Note: the PDK is modified. The flow below ran on IHP SG13G2 with a modified .lib file, in which the cells' delays, pin capacitances and power were randomly rescaled. The results are therefore not those of the original IHP SG13G2. The other PDK files (.lef, .gds, wire RC) are unchanged.

$ cat src/rtl/exu_regfile_sb_if.sv
// exu_regfile_sb_if: read, issue and writeback bus between dispatch/writeback and the register file
interface exu_regfile_sb_if #(
    parameter int XLEN        = 32,
    parameter int RFIDX_WIDTH = 5
);
    logic [RFIDX_WIDTH-1:0] read_src1_idx;
    logic [RFIDX_WIDTH-1:0] read_src2_idx;
    logic [XLEN-1:0]        read_src1_dat;
    logic [XLEN-1:0]        read_src2_dat;
    logic                   read_src1_busy;
    logic                   read_src2_busy;
    logic                   iss_vld;
    logic                   iss_rdy;
    logic                   iss_rdwen;
    logic [RFIDX_WIDTH-1:0] iss_rdidx;
    logic                   iss_rs1en;
    logic                   iss_rs2en;
    logic                   wbck0_wen;
    logic [RFIDX_WIDTH-1:0] wbck0_idx;
    logic [XLEN-1:0]        wbck0_dat;
    logic                   wbck1_wen;
    logic [RFIDX_WIDTH-1:0] wbck1_idx;
    logic [XLEN-1:0]        wbck1_dat;
    logic [XLEN-1:0]        x1_r;

    modport master (
        output read_src1_idx, read_src2_idx, iss_vld, iss_rdwen, iss_rdidx, iss_rs1en, iss_rs2en,
               wbck0_wen, wbck0_idx, wbck0_dat, wbck1_wen, wbck1_idx, wbck1_dat,
        input  read_src1_dat, read_src2_dat, read_src1_busy, read_src2_busy, iss_rdy, x1_r
    );

    modport slave (
        input  read_src1_idx, read_src2_idx, iss_vld, iss_rdwen, iss_rdidx, iss_rs1en, iss_rs2en,
               wbck0_wen, wbck0_idx, wbck0_dat, wbck1_wen, wbck1_idx, wbck1_dat,
        output read_src1_dat, read_src2_dat, read_src1_busy, read_src2_busy, iss_rdy, x1_r
    );
endinterface

$ cat src/rtl/exu_regfile_sb.sv
// exu_regfile_sb: integer register file with per-register busy scoreboard and optional writeback bypass
module exu_regfile_sb #(
    parameter int XLEN        = 32,
    parameter int RFREG_NUM   = 32,
    parameter int RFIDX_WIDTH = 5,
    parameter bit BYPASS      = 1'b1
) (
    input logic              clk,
    input logic              rst,
    exu_regfile_sb_if.slave  bus
);
    // Storage covers every encodable index; slots that are x0 or beyond RFREG_NUM are never
    // written, so they stay at their reset value of zero and read back as zero for free.
    localparam int NSLOT = 1 << RFIDX_WIDTH;

    typedef logic [RFIDX_WIDTH-1:0] idx_t;

    function automatic logic [NSLOT-1:0] live_mask();
        logic [NSLOT-1:0] m;
        for (int i = 0; i < NSLOT; i++) m[i] = (i != 0) && (i < RFREG_NUM);
        return m;
    endfunction

    localparam logic [NSLOT-1:0] LIVE = live_mask();

    logic [XLEN-1:0]  rf_q    [NSLOT];
    logic [XLEN-1:0]  rf_d    [NSLOT];
    logic [XLEN-1:0]  byp_dat [NSLOT];
    logic [NSLOT-1:0] busy_q;
    logic [NSLOT-1:0] busy_d;
    logic [NSLOT-1:0] busy_eff;
    logic [NSLOT-1:0] wb0_hit;
    logic [NSLOT-1:0] wb1_hit;
    logic [NSLOT-1:0] iss_set;
    logic             iss_fire;

    // Per-register writeback decode and the bypass-adjusted view seen by the read/issue side
    always_comb begin
        for (int i = 0; i < NSLOT; i++) begin
            wb0_hit[i]  = LIVE[i] && bus.wbck0_wen && (bus.wbck0_idx == idx_t'(i));
            wb1_hit[i]  = LIVE[i] && bus.wbck1_wen && (bus.wbck1_idx == idx_t'(i));
            byp_dat[i]  = (BYPASS && wb1_hit[i]) ? bus.wbck1_dat :
                          (BYPASS && wb0_hit[i]) ? bus.wbck0_dat : rf_q[i];
            busy_eff[i] = busy_q[i] && !(BYPASS && (wb0_hit[i] || wb1_hit[i]));
        end
    end

    // Read ports, issue readiness and the issue strobe
    always_comb begin
        bus.read_src1_dat  = byp_dat[bus.read_src1_idx];
        bus.read_src2_dat  = byp_dat[bus.read_src2_idx];
        bus.read_src1_busy = busy_eff[bus.read_src1_idx];
        bus.read_src2_busy = busy_eff[bus.read_src2_idx];
        bus.iss_rdy        = !(bus.iss_rs1en && busy_eff[bus.read_src1_idx]) &&
                             !(bus.iss_rs2en && busy_eff[bus.read_src2_idx]) &&
                             !(bus.iss_rdwen && busy_eff[bus.iss_rdidx]);
        iss_fire           = bus.iss_vld && bus.iss_rdy;
    end

    assign bus.x1_r = rf_q[1];

    // Next state: port 1 data wins a same-index conflict; a new issue outranks a same-cycle clear
    always_comb begin
        for (int i = 0; i < NSLOT; i++) begin
            iss_set[i] = LIVE[i] && iss_fire && bus.iss_rdwen && (bus.iss_rdidx == idx_t'(i));
            rf_d[i]    = wb1_hit[i] ? bus.wbck1_dat : wb0_hit[i] ? bus.wbck0_dat : rf_q[i];
            busy_d[i]  = iss_set[i] || (busy_q[i] && !(wb0_hit[i] || wb1_hit[i]));
        end
    end

    // Register and scoreboard state, cleared asynchronously
    always_ff @(posedge clk or posedge rst) begin
        if (rst) begin
            rf_q   <= '{default: '0};
            busy_q <= '0;
        end else begin
            rf_q   <= rf_d;
            busy_q <= busy_d;
        end
    end
endmodule

$ cat src/flat_wrapper.sv
// flat-port wrapper written by rule: the top's interface ports become plain ports
module exu_regfile_sb_flat 
#(
    parameter int XLEN        = 32,
    parameter int RFREG_NUM   = 32,
    parameter int RFIDX_WIDTH = 5,
    parameter bit BYPASS      = 1'b1
)
  (clk, rst, bus_read_src1_idx, bus_read_src2_idx, bus_iss_vld, bus_iss_rdwen, bus_iss_rdidx, bus_iss_rs1en, bus_iss_rs2en, bus_wbck0_wen, bus_wbck0_idx, bus_wbck0_dat, bus_wbck1_wen, bus_wbck1_idx, bus_wbck1_dat, bus_read_src1_dat, bus_read_src2_dat, bus_read_src1_busy, bus_read_src2_busy, bus_iss_rdy, bus_x1_r);
  exu_regfile_sb_if #(.XLEN(XLEN), .RFIDX_WIDTH(RFIDX_WIDTH)) bus_i ();
  input logic clk;
  input logic rst;
  input wire logic [$bits(bus_i.read_src1_idx)-1:0] bus_read_src1_idx;
  input wire logic [$bits(bus_i.read_src2_idx)-1:0] bus_read_src2_idx;
  input wire logic [$bits(bus_i.iss_vld)-1:0] bus_iss_vld;
  input wire logic [$bits(bus_i.iss_rdwen)-1:0] bus_iss_rdwen;
  input wire logic [$bits(bus_i.iss_rdidx)-1:0] bus_iss_rdidx;
  input wire logic [$bits(bus_i.iss_rs1en)-1:0] bus_iss_rs1en;
  input wire logic [$bits(bus_i.iss_rs2en)-1:0] bus_iss_rs2en;
  input wire logic [$bits(bus_i.wbck0_wen)-1:0] bus_wbck0_wen;
  input wire logic [$bits(bus_i.wbck0_idx)-1:0] bus_wbck0_idx;
  input wire logic [$bits(bus_i.wbck0_dat)-1:0] bus_wbck0_dat;
  input wire logic [$bits(bus_i.wbck1_wen)-1:0] bus_wbck1_wen;
  input wire logic [$bits(bus_i.wbck1_idx)-1:0] bus_wbck1_idx;
  input wire logic [$bits(bus_i.wbck1_dat)-1:0] bus_wbck1_dat;
  output wire logic [$bits(bus_i.read_src1_dat)-1:0] bus_read_src1_dat;
  output wire logic [$bits(bus_i.read_src2_dat)-1:0] bus_read_src2_dat;
  output wire logic [$bits(bus_i.read_src1_busy)-1:0] bus_read_src1_busy;
  output wire logic [$bits(bus_i.read_src2_busy)-1:0] bus_read_src2_busy;
  output wire logic [$bits(bus_i.iss_rdy)-1:0] bus_iss_rdy;
  output wire logic [$bits(bus_i.x1_r)-1:0] bus_x1_r;
  assign bus_i.read_src1_idx = bus_read_src1_idx;
  assign bus_i.read_src2_idx = bus_read_src2_idx;
  assign bus_i.iss_vld = bus_iss_vld;
  assign bus_i.iss_rdwen = bus_iss_rdwen;
  assign bus_i.iss_rdidx = bus_iss_rdidx;
  assign bus_i.iss_rs1en = bus_iss_rs1en;
  assign bus_i.iss_rs2en = bus_iss_rs2en;
  assign bus_i.wbck0_wen = bus_wbck0_wen;
  assign bus_i.wbck0_idx = bus_wbck0_idx;
  assign bus_i.wbck0_dat = bus_wbck0_dat;
  assign bus_i.wbck1_wen = bus_wbck1_wen;
  assign bus_i.wbck1_idx = bus_wbck1_idx;
  assign bus_i.wbck1_dat = bus_wbck1_dat;
  assign bus_read_src1_dat = bus_i.read_src1_dat;
  assign bus_read_src2_dat = bus_i.read_src2_dat;
  assign bus_read_src1_busy = bus_i.read_src1_busy;
  assign bus_read_src2_busy = bus_i.read_src2_busy;
  assign bus_iss_rdy = bus_i.iss_rdy;
  assign bus_x1_r = bus_i.x1_r;
  exu_regfile_sb #(.XLEN(XLEN), .RFREG_NUM(RFREG_NUM), .RFIDX_WIDTH(RFIDX_WIDTH), .BYPASS(BYPASS)) u_core (.clk(clk), .rst(rst), .bus(bus_i));
endmodule
$ cat config.mk
export PLATFORM = ihp-sg13g2
export DESIGN_NAME = exu_regfile_sb_flat
export DESIGN_NICKNAME = d
export VERILOG_FILES = /design/src/rtl/exu_regfile_sb_if.sv /design/src/rtl/exu_regfile_sb.sv /design/src/flat_wrapper.sv
export SDC_FILE = /design/constraint.sdc
export NUM_CORES = 2
export LEC_CHECK = 0
export ABC_AREA = 0
export BUFFER_PORTS_ARGS = -buffer_cell sg13g2_buf_4
export CAP_MARGIN = 40
export CORE_MARGIN = 22
export CORE_UTILIZATION = 60
export CTS_CLUSTER_DIAMETER = 50
export DETAILED_ROUTE_END_ITERATION = 12
export LIB_FILES = /design/modified/sg13g2_stdcell_typ_1p20V_25C.lib
export PLACE_DENSITY = 0.79
export SYNTH_ARGS = -nofsm -noshare
export SYNTH_HDL_FRONTEND = slang
export SYNTH_SLANG_ARGS = --single-unit
$ cat constraint.sdc
create_clock -name clk -period 28.7 [get_ports clk]
set_input_delay 5.74 -clock clk [delete_from_list [all_inputs] [get_ports clk]]
set_output_delay 5.74 -clock clk [all_outputs]
set_load 0.01 [all_outputs]
$ cat ihp-sg13g2_excerpts/config.mk
# Excerpt of ihp-sg13g2/config.mk
# A value set with ?= is a default, which the design's own settings replace.
export DONT_USE_CELLS += \
sg13g2_lgcp_1 \
sg13g2_sighold \
sg13g2_slgcp_1 \
sg13g2_dfrbp_2
export IO_PLACER_V ?= Metal2
export IO_PLACER_H ?= Metal3
export MIN_ROUTING_LAYER    ?= Metal2
export MAX_ROUTING_LAYER    ?= Metal5
$ cat ihp-sg13g2_excerpts/tech.lef
# Excerpt of ihp-sg13g2/lef/sg13g2_tech.lef
LAYER Metal2
  TYPE ROUTING ;
  DIRECTION VERTICAL ;
  PITCH 0.48 ;
  WIDTH 0.20 ;
END Metal2
LAYER Metal3
  TYPE ROUTING ;
  DIRECTION HORIZONTAL ;
  PITCH 0.42 ;
  WIDTH 0.20 ;
END Metal3
LAYER Metal4
  TYPE ROUTING ;
  DIRECTION VERTICAL ;
  PITCH 0.48 ;
  WIDTH 0.20 ;
END Metal4
LAYER Metal5
  TYPE ROUTING ;
  DIRECTION HORIZONTAL ;
  PITCH 0.42 ;
  WIDTH 0.20 ;
END Metal5
# Excerpt of ihp-sg13g2/lef/sg13g2_stdcell.lef
SITE CoreSite
  CLASS CORE ;
  SIZE 0.48 BY 3.78 ;
END CoreSite
$ cat ihp-sg13g2_excerpts/setRC.tcl
# Excerpt of ihp-sg13g2/setRC.tcl
# Resistance in kohm and capacitance in pF, per um of wire. Final timing uses extracted values instead.
set_layer_rc -layer Metal2 -resistance 2.53519E-03 -capacitance 1.69121E-04
set_layer_rc -layer Metal3 -resistance 1.54329E-03 -capacitance 1.82832E-04
set_layer_rc -layer Metal4 -resistance 6.31424E-04 -capacitance 1.66454E-04
set_layer_rc -layer Metal5 -resistance 6.84051E-04 -capacitance 8.57431E-05
set_wire_rc -signal -resistance 2.07259E-03 -capacitance 1.73072E-04
set_wire_rc -clock -resistance 2.48603E-03 -capacitance 1.44812E-04
$ cat ihp-sg13g2_excerpts/modified/cells.lib
/* Modified .lib (not the original IHP SG13G2 values) */
/* Excerpt of the modified library that the flow read. It holds, for a selection of cell families,
   the type with the most total area after synthesis. Some cells of the worst setup path after
   layout are included. Delay tables are given for some arcs of that path, cut to the rows and
   columns near its slews and loads. Of an arc's conditions, only those that set its delay on the
   path are kept. Further tables are examples, with their first few index points only. Everything
   else is left out. */
/* /design/modified/sg13g2_stdcell_typ_1p20V_25C.lib (modified) */
library (sg13g2_stdcell_typ_1p20V_25C) {
  delay_model : table_lookup;
  capacitive_load_unit (1,pf);
  leakage_power_unit : "1pW";
  time_unit : "1ns";
  voltage_unit : "1V";
  nom_voltage : 1.2;
  power_lut_template (POWER_7x7ds1) {
    variable_1 : input_transition_time;
    variable_2 : total_output_net_capacitance;
  }
  lu_table_template (TIMING_DELAY_7x7ds1) {
    variable_1 : input_net_transition;
    variable_2 : total_output_net_capacitance;
  }
  power_lut_template (passive_POWER_7x1ds1) {
    variable_1 : input_transition_time;
  }
  cell (sg13g2_a21o_1) {
    area : 12.7008;
    pin (X) {
      direction : "output";
      function : "((A1*A2)+B1)";
      timing () {
        related_pin : "A2";
        timing_sense : positive_unate;
        timing_type : combinational;
        when : "!B1";
        cell_rise (TIMING_DELAY_7x7ds1) {
          index_1 ("0.0186, 0.0966");
          index_2 ("0.039, 0.0648");
          values ( \
            "0.129469, 0.176187", \
            "0.151336, 0.198102" \
          );
        }
      }
    }
    pin (A1) {
      direction : "input";
      capacitance : 0.00266323;
    }
    pin (A2) {
      direction : "input";
      capacitance : 0.00275119;
    }
    pin (B1) {
      direction : "input";
      capacitance : 0.002579;
    }
  }
  cell (sg13g2_a21oi_1) {
    area : 9.072;
    cell_leakage_power : 303.364;
    pin (Y) {
      direction : "output";
      function : "!((A1*A2)+B1)";
    }
    pin (A1) {
      direction : "input";
      capacitance : 0.00295364;
    }
    pin (A2) {
      direction : "input";
      capacitance : 0.0029885;
    }
    pin (B1) {
      direction : "input";
      capacitance : 0.00282072;
    }
  }
  cell (sg13g2_and2_1) {
    area : 9.072;
    cell_leakage_power : 167.884;
    pin (X) {
      direction : "output";
      function : "(A*B)";
      timing () {
        related_pin : "A";
        timing_sense : positive_unate;
        timing_type : combinational;
        cell_rise (TIMING_DELAY_7x7ds1) {
          index_1 ("0.0186, 0.0966");
          index_2 ("0.001, 0.0234");
          values ( \
            "0.0722643, 0.147239", \
            "0.107351, 0.183387" \
          );
        }
      }
    }
    pin (A) {
      direction : "input";
      capacitance : 0.00277139;
    }
    pin (B) {
      direction : "input";
      capacitance : 0.00276437;
    }
  }
  cell (sg13g2_buf_1) {
    area : 7.2576;
    cell_leakage_power : 239.388;
    pin (X) {
      direction : "output";
      function : "A";
      internal_power () {
        related_pin : "A";
        rise_power (POWER_7x7ds1) {
          index_1 ("0.0186, 0.0966, 0.174");
          index_2 ("0.001, 0.0234, 0.039");
          values ( \
            "0.00622872, 0.00667562, 0.00666414", \
            "0.00593292, 0.00629923, 0.00638294", \
            "0.00597433, 0.00624305, 0.00625245" \
          );
        }
      }
    }
    pin (A) {
      direction : "input";
      capacitance : 0.00276134;
    }
  }
  cell (sg13g2_buf_4) {
    area : 14.5152;
    pin (X) {
      direction : "output";
      function : "A";
      timing () {
        related_pin : "A";
        timing_sense : positive_unate;
        timing_type : combinational;
        cell_rise (TIMING_DELAY_7x7ds1) {
          index_1 ("0.0186, 0.0966");
          index_2 ("0.001, 0.0936, 0.156");
          values ( \
            "0.0496039, 0.10253, 0.133346", \
            "0.0787934, 0.132548, 0.163203" \
          );
        }
      }
    }
    pin (A) {
      direction : "input";
      capacitance : 0.00451662;
    }
  }
  cell (sg13g2_dfrbpq_1) {
    area : 48.9888;
    cell_leakage_power : 1240.55;
    pin (Q) {
      direction : "output";
      function : "IQ";
      timing () {
        related_pin : "CLK";
        timing_sense : non_unate;
        timing_type : rising_edge;
        cell_rise (TIMING_DELAY_7x7ds1) {
          index_1 ("0.0186, 0.0966");
          index_2 ("0.001, 0.0234");
          values ( \
            "0.112545, 0.15952", \
            "0.139596, 0.186985" \
          );
        }
      }
    }
    pin (CLK) {
      direction : "input";
      capacitance : 0.00285277;
      internal_power () {
        rise_power (passive_POWER_7x1ds1) {
          index_1 ("0.0186, 0.0966, 0.174");
          values ( \
            "0.0111573, 0.0107671, 0.0107938" \
          );
        }
      }
    }
    pin (D) {
      direction : "input";
      capacitance : 0.00146221;
    }
    pin (RESET_B) {
      direction : "input";
      capacitance : 0.00523926;
    }
    ff (IQ,IQN) {
      clear : "RESET_B'";
      clocked_on : "CLK";
      next_state : "D";
    }
  }
  cell (sg13g2_inv_1) {
    area : 5.4432;
    cell_leakage_power : 99.5451;
    pin (Y) {
      direction : "output";
      function : "!(A)";
      timing () {
        related_pin : "A";
        timing_sense : negative_unate;
        timing_type : combinational;
        cell_rise (TIMING_DELAY_7x7ds1) {
          index_1 ("0.0186, 0.0966");
          index_2 ("0.001, 0.0234");
          values ( \
            "0.0158348, 0.0653706", \
            "0.0306717, 0.0980818" \
          );
        }
      }
    }
    pin (A) {
      direction : "input";
      capacitance : 0.0041578;
    }
  }
  cell (sg13g2_mux2_1) {
    area : 18.144;
    cell_leakage_power : 608.457;
    pin (X) {
      direction : "output";
      function : "(!S*A0)+(S*A1)";
      timing () {
        related_pin : "A0";
        timing_sense : positive_unate;
        timing_type : combinational;
        cell_fall (TIMING_DELAY_7x7ds1) {
          index_1 ("0.0186, 0.0966, 0.174");
          index_2 ("0.001, 0.0234");
          values ( \
            "0.108848, 0.19221", \
            "0.144237, 0.22882", \
            "0.171048, 0.258171" \
          );
        }
      }
      internal_power () {
        related_pin : "S";
        rise_power (POWER_7x7ds1) {
          index_1 ("0.0186, 0.0966");
          index_2 ("0.001, 0.0234");
          values ( \
            "0.008986, 0.0093628", \
            "0.00889558, 0.00925326" \
          );
        }
      }
    }
    pin (A0) {
      direction : "input";
      capacitance : 0.00275274;
    }
    pin (A1) {
      direction : "input";
      capacitance : 0.00285576;
    }
    pin (S) {
      direction : "input";
      capacitance : 0.00499981;
    }
  }
  cell (sg13g2_nand2_1) {
    area : 7.2576;
    cell_leakage_power : 122.681;
    pin (Y) {
      direction : "output";
      function : "!(A*B)";
    }
    pin (A) {
      direction : "input";
      capacitance : 0.00357855;
    }
    pin (B) {
      direction : "input";
      capacitance : 0.00369287;
    }
  }
  cell (sg13g2_nand4_1) {
    area : 10.8864;
    pin (Y) {
      direction : "output";
      function : "!(A*B*C*D)";
      timing () {
        related_pin : "D";
        timing_sense : negative_unate;
        timing_type : combinational;
        cell_rise (TIMING_DELAY_7x7ds1) {
          index_1 ("0.0186, 0.0966");
          index_2 ("0.001, 0.0234");
          values ( \
            "0.0283667, 0.0830963", \
            "0.0560902, 0.119484" \
          );
        }
      }
    }
    pin (A) {
      direction : "input";
      capacitance : 0.00356008;
    }
    pin (B) {
      direction : "input";
      capacitance : 0.00373282;
    }
    pin (C) {
      direction : "input";
      capacitance : 0.00375605;
    }
    pin (D) {
      direction : "input";
      capacitance : 0.00371918;
    }
  }
  cell (sg13g2_nor2_1) {
    area : 7.2576;
    cell_leakage_power : 219.747;
    pin (Y) {
      direction : "output";
      function : "!(A+B)";
    }
    pin (A) {
      direction : "input";
      capacitance : 0.00437858;
    }
    pin (B) {
      direction : "input";
      capacitance : 0.00420345;
    }
  }
  cell (sg13g2_nor3_1) {
    area : 9.072;
    pin (Y) {
      direction : "output";
      function : "!(A+B+C)";
      timing () {
        related_pin : "B";
        timing_sense : negative_unate;
        timing_type : combinational;
        cell_rise (TIMING_DELAY_7x7ds1) {
          index_1 ("0.0966, 0.174, 0.3294");
          index_2 ("0.039, 0.0648, 0.108, 0.18");
          values ( \
            "0.296498, 0.450133, 0.707152, 1.13469", \
            "0.314395, 0.4683, 0.725363, 1.15341", \
            "0.350751, 0.505289, 0.762443, 1.1907" \
          );
        }
      }
    }
    pin (A) {
      direction : "input";
      capacitance : 0.00433581;
    }
    pin (B) {
      direction : "input";
      capacitance : 0.00435205;
    }
    pin (C) {
      direction : "input";
      capacitance : 0.00417421;
    }
  }
  cell (sg13g2_o21ai_1) {
    area : 9.072;
    cell_leakage_power : 153.234;
    pin (Y) {
      direction : "output";
      function : "!((A1+A2)*B1)";
      timing () {
        related_pin : "A1";
        timing_sense : negative_unate;
        timing_type : combinational;
        cell_rise (TIMING_DELAY_7x7ds1) {
          index_1 ("0.0186, 0.0966, 0.174");
          index_2 ("0.001, 0.0234, 0.039");
          values ( \
            "0.0461206, 0.154303, 0.228379", \
            "0.0657903, 0.176662, 0.250934", \
            "0.07858, 0.195798, 0.270341" \
          );
        }
      }
    }
    pin (A1) {
      direction : "input";
      capacitance : 0.00387728;
    }
    pin (A2) {
      direction : "input";
      capacitance : 0.00384169;
    }
    pin (B1) {
      direction : "input";
      capacitance : 0.00369107;
    }
  }
  cell (sg13g2_or2_1) {
    area : 9.072;
    cell_leakage_power : 282.642;
    pin (X) {
      direction : "output";
      function : "(A+B)";
      timing () {
        related_pin : "B";
        timing_sense : positive_unate;
        timing_type : combinational;
        cell_fall (TIMING_DELAY_7x7ds1) {
          index_1 ("0.0186, 0.0966, 0.174");
          index_2 ("0.001, 0.0234");
          values ( \
            "0.0679529, 0.119128", \
            "0.0932018, 0.145061", \
            "0.11111, 0.164165" \
          );
        }
      }
    }
    pin (A) {
      direction : "input";
      capacitance : 0.00261688;
    }
    pin (B) {
      direction : "input";
      capacitance : 0.00243495;
    }
  }
}
# results with the modified .lib
# The excerpt's cells in the synthesized netlist
synth_cells_by_type:
  columns: ["cell_type", "n", "total_area_um2"]
  rows:
  - ["dfrbpq_1", 1023, 50115.5]
  - ["mux2_1", 1707, 30971.8]
  - ["buf_1", 877, 6364.9]
  - ["a21oi_1", 450, 4082.4]
  - ["nand2_1", 454, 3295.0]
  - ["o21ai_1", 337, 3057.3]
  - ["nor2_1", 410, 2975.6]
  - ["a21o_1", 158, 2006.7]
  - ["inv_1", 338, 1839.8]
  - ["nand4_1", 127, 1382.6]
  - ["or2_1", 140, 1270.1]
  - ["and2_1", 98, 889.1]
  - ["buf_4", 45, 653.2]
  - ["nor3_1", 69, 626.0]
  - ["types not in the excerpt (20)", 1176, 18259.6]
  - ["all cells", 7409, 127789.4]

# Worst setup path after layout, arc by arc
# Extracted parasitics: loads include the wires, and delays are computed at the effective capacitance, not at the whole load.
layout_path_start:
  path_type: "input to output"
  input_arrival_ns: 5.7400
layout_path_arcs:
  columns: ["cell_type", "pins", "edge_in_out", "input_wire_delay_ns", "in_slew_ns", "fanout", "load_cap_pF", "arc_delay_ns", "out_arrival_ns"]
  rows:
  - ["buf_4", "A -> X", "rise -> rise", 0.0001, 0.0001, 6, 0.0457, 0.0668, 5.8068]
  - ["nand2_1", "A -> Y", "rise -> fall", 0.0027, 0.0423, 6, 0.0333, 0.1469, 5.9564]
  - ["nor3_1", "B -> Y", "fall -> rise", 0.0005, 0.1616, 8, 0.1018, 0.6797, 6.6366]
  - ["buf_1", "A -> X", "rise -> rise", 0.0076, 0.8628, 8, 0.0665, 0.2731, 6.9174]
  - ["buf_1", "A -> X", "rise -> rise", 0.0011, 0.1939, 7, 0.0622, 0.1966, 7.1151]
  - ["buf_1", "A -> X", "rise -> rise", 0.0032, 0.1806, 8, 0.0638, 0.1982, 7.3165]
  - ["mux2_1", "S -> X", "rise -> fall", 0.0004, 0.1847, 1, 0.0057, 0.2344, 7.5512]
  - ["mux2_1", "A0 -> X", "fall -> fall", 0.0001, 0.0466, 3, 0.0152, 0.1744, 7.7257]
  - ["mux4_1", "A0 -> X", "fall -> fall", 0.0001, 0.0785, 1, 0.0087, 0.2371, 7.9630]
  - ["or2_1", "B -> X", "fall -> fall", 0.0001, 0.0669, 1, 0.0232, 0.1344, 8.0974]
  - ["nand4_1", "D -> Y", "fall -> rise", 0.0006, 0.0674, 1, 0.0053, 0.0572, 8.1552]
  - ["a21o_1", "A2 -> X", "rise -> rise", 0.0001, 0.0448, 1, 0.0413, 0.1400, 8.2954]
  - ["nand3b_1", "C -> Y", "rise -> fall", 0.0022, 0.1134, 1, 0.0190, 0.1694, 8.4669]
  - ["buf_4", "A -> X", "fall -> fall", 0.0006, 0.1499, 1, 0.0145, 0.0885, 8.5560]
layout_path_end:
  t_arrival_ns: 8.5563
  required_time_ns: 22.9600
  slack_ns: 14.4037

# results with the modified .lib
==> results_dict.tcl <==
set metrics [dict create \
    status "finished, violations left" \
    violations "fanout limit" \
    syn-cell-area_um2 128000 \
    fin_setup_tns_ns 0 \
    rsz0062_at_grt "false" \
    rr_worst_depth 10 \
    gp_congestion 0.581 \
    ys_warn_count 1 \
    gr-usage-metal4 0.0221 \
    crit_chain "buf_4, nand2_1, nor3_1, buf_1, buf_1, buf_1, mux2_1, mux2_1, mux4_1, or2_1, nand4_1, a21o_1, nand3b_1, buf_4" \
    endpoint_kind "primary output" \
    report.final.slew_viol_count 0 \
    finalWirelength_um 352000 \
    grt_pass1_wl_um 506000 \
    worst_path_largest_cell_delay_ns 0.68 \
    ys_dominant_reg_cell "dfrbpq_1" \
    slew_headroom 0.656 \
    cellLeakagePower_uw 11.4 \
    drt_pass1_iterations 5 \
    wl_per_cell_um 44.5 \
    critPathRequiredTime_ns 22.96 \
    antenna_found_initial 0 \
    synthCells 7409 \
    gr-total-overflow 0 \
    combPwrFrac 0.216 \
    tightest_slew_ns 0.863 \
    row_count 121 \
    layout_common_cells "1707 x mux2_1, 1175 x buf_1, 1023 x dfrbpq_1, 454 x nand2_1, 450 x a21oi_1" \
    worstSetupStartpoint "bus_wbck0_wen" \
    avgSynthCellArea_um2 17.2 \
    r2r-end "u_core.busy_q[25]" \
    max_freq_mhz 69.9 \
    crit_top_cell "buf_1" \
    dp.cells 7635 \
    yosys_register_bits 1023 \
    skew_ns 0.00629 \
    syn_to_final_growth_pct 9.70 \
    tapCellCount 0 \
    fin_crit_ns 14.30 \
    clk_path_buf_depth 4 \
    arrival_ns 8.56 \
    drcViolationCount 0 \
    start_util 0.606 \
    finalCritPeriodShare 0.498 \
    clkPwrFrac 0.328 \
    root_buffer "buf_16" \
    r2r-start "u_core.busy_q[11]" \
    dp_hpwl_um 269000 \
    dieArea_um2 256000 \
    grt_use_metal2 0.388 \
    cts_made_buffers 206 \
    vdd_drop_max_v 0.00126 \
    wl_metal3_um 158000 \
    worstSetupStartpointType "input port" \
    first_global_vias 60737 \
    holdCritPathClass "register to register" \
    die_x_um 506 \
    setup_viol 0 \
    switching_power_uw 1240 \
    post-cts-setup-buffer-count 0 \
    rrSetupSlack_ns 27.01 \
    drt-metal2-wl_um 152000 \
    slowest_stage "nor3_1" \
    cts_tree "built" \
    drv_fanout 1 \
    nNetsFinal 7940 \
    grt_start_max_net_pins 17 \
    place.port_buffers 195 \
    cp_num_buf_inv 5 \
    die_h_um 506 \
    critPathCapture "bus_read_src2_dat[26]" \
    path_clk_slew_ns 0.02 \
    track_usage 0.171 \
    drive_above_1_share 0.0631 \
    drtIter0Drc 6257 \
    crit_type "input port to primary output" \
    intPower_uw 4260 \
    hold_viol 0 \
    vias 63130 \
    final_cells 7927 \
    ant_nets 0 \
    path_max_fanout 8 \
    powerDensity_nw_per_um2 39.3 \
    p_sw_frac 0.225 \
    num_antenna_cells 0 \
    yosysUniqueCellTypes 34 \
    busiest_layer "Metal2" \
    syn-num-nets 7506 \
    metal3_usage 0.277 \
    drv_cap 0 \
    coreArea_um2 211000 \
    path_depth 14 \
    cts.sinks 1023 \
    ys_seq_area_frac 0.392 \
    metal4WireLength_um 36800 \
    h-tree-depth 5 \
    ios 196 \
    seq_power_share 0.456 \
    viasPerCell 7.96 \
    ctsResizeCount 0 \
    final_common_cell "mux2_1" \
    crit_family "simple AND/OR/NAND/NOR gates" \
    clock_latency_ns 0.30 \
    hold_buffers 0 \
]
[logic make-up after synthesis]
logic type             Yosys count  synth area share
DFF                           1023             0.392
AOI/OAI and AO/OA             1235             0.101
and+or+nand+nor               1765             0.118
muxes                         1904             0.301
buffers and inverters         1482            0.0877
[synth_stat cells (2+ instances only)]
cell,number,area [um2]
nand3b_1,22,279
mux4_1,197,7510
nor4_1,11,120
nand4_1,127,1380
a21o_1,158,2010
nor2b_1,59,535
buf_1,877,6360
o21ai_1,337,3060
or3_1,28,356
a21oi_1,450,4080
nand2_1,454,3290
or2_1,140,1270
dfrbpq_1,1023,50100
nor3_1,69,626
nor2_2,3,32.7
nand2b_1,166,1510
nor2_1,410,2980
or4_1,2,29.0
buf_16,2,90.7
and4_1,13,189
and3_1,11,140
a221oi_1,179,2600
and2_1,98,889
inv_1,338,1840
nand2b_2,2,29.0
nor2b_2,6,76.2
nand3_1,142,1290
buf_4,45,653
a22oi_1,111,1200
buf_2,202,1830
buf_8,18,425
mux2_1,1707,31000
[routing by layer]
metal	vias to the layer above	share of wire
Metal1	27695	-
Metal2	30320	0.43
Metal3	4792	0.45
Metal4	323	0.10
Metal5	-	0.016
[worst reg2reg max path, delay by kind of cell, from the launching register on]
| kind | cells | stage delay [ns] |
|---|---|---|
| AND/OR/NAND/NOR | 5 | 0.83 |
| multiplexers | 1 | 0.21 |
| buffers and inverters | 3 | 0.36 |
| flip-flops | 1 | 0.12 |
| AO/OA/AOI/OAI | 1 | 0.08 |
[stage by stage]
stage          total power (uW)  setup WS, ns  hold WS (ns)  instance area, um2  utilization
6_report                   5510         14.40         0.211              140000        0.664
5_1_grt                    5630         14.31         0.219              140000        0.664
4_1_cts                    5460         14.50         0.206              140000        0.664
3_5_place_dp               3660         14.54         0.203              130000        0.615
3_3_place_gp               3610         14.53         0.202              130000        0.615
2_1_floorplan              3510          9.82         0.193              128000            -
[state kept, by name (all words and copies together) (netlist names)]
| name | flops |
|---|---|
| u_core.rf_q | 960 |
| u_core.bus.x1_r | 32 |
| u_core.busy_q | 31 |
[power by group through the flow]
stage               registers (uW)  clock network [uW]  logic (uW)
floorplan                     2610                   0         909
global placement              2510                   0        1110
detailed placement            2520                   0        1140
finish                        2510                1810        1190
CTS                           2510                1780        1160
global route                  2530                1840        1270
[area by class of cell]
cell class,count,area (um2)
clock inverters,32,250
fillers,9337,70800
flip-flops and latches,1023,50100
multi-input cells,4904,66500
inverters,338,1840
clock buffers,260,10200
repair buffers,1370,11400
[worst min-delay path by stage]
stage	start	end	cells after the start	slack (ns)
floorplan	u_core.busy_q[19]	u_core.busy_q[19]	2	0.19
global placement	u_core.busy_q[24]	u_core.busy_q[24]	2	0.20
detailed placement	u_core.busy_q[24]	u_core.busy_q[24]	2	0.20
CTS	u_core.busy_q[24]	u_core.busy_q[24]	2	0.21
global route	u_core.busy_q[24]	u_core.busy_q[24]	2	0.22
finish	u_core.busy_q[24]	u_core.busy_q[24]	2	0.21
(Power assumes the default switching activity.)
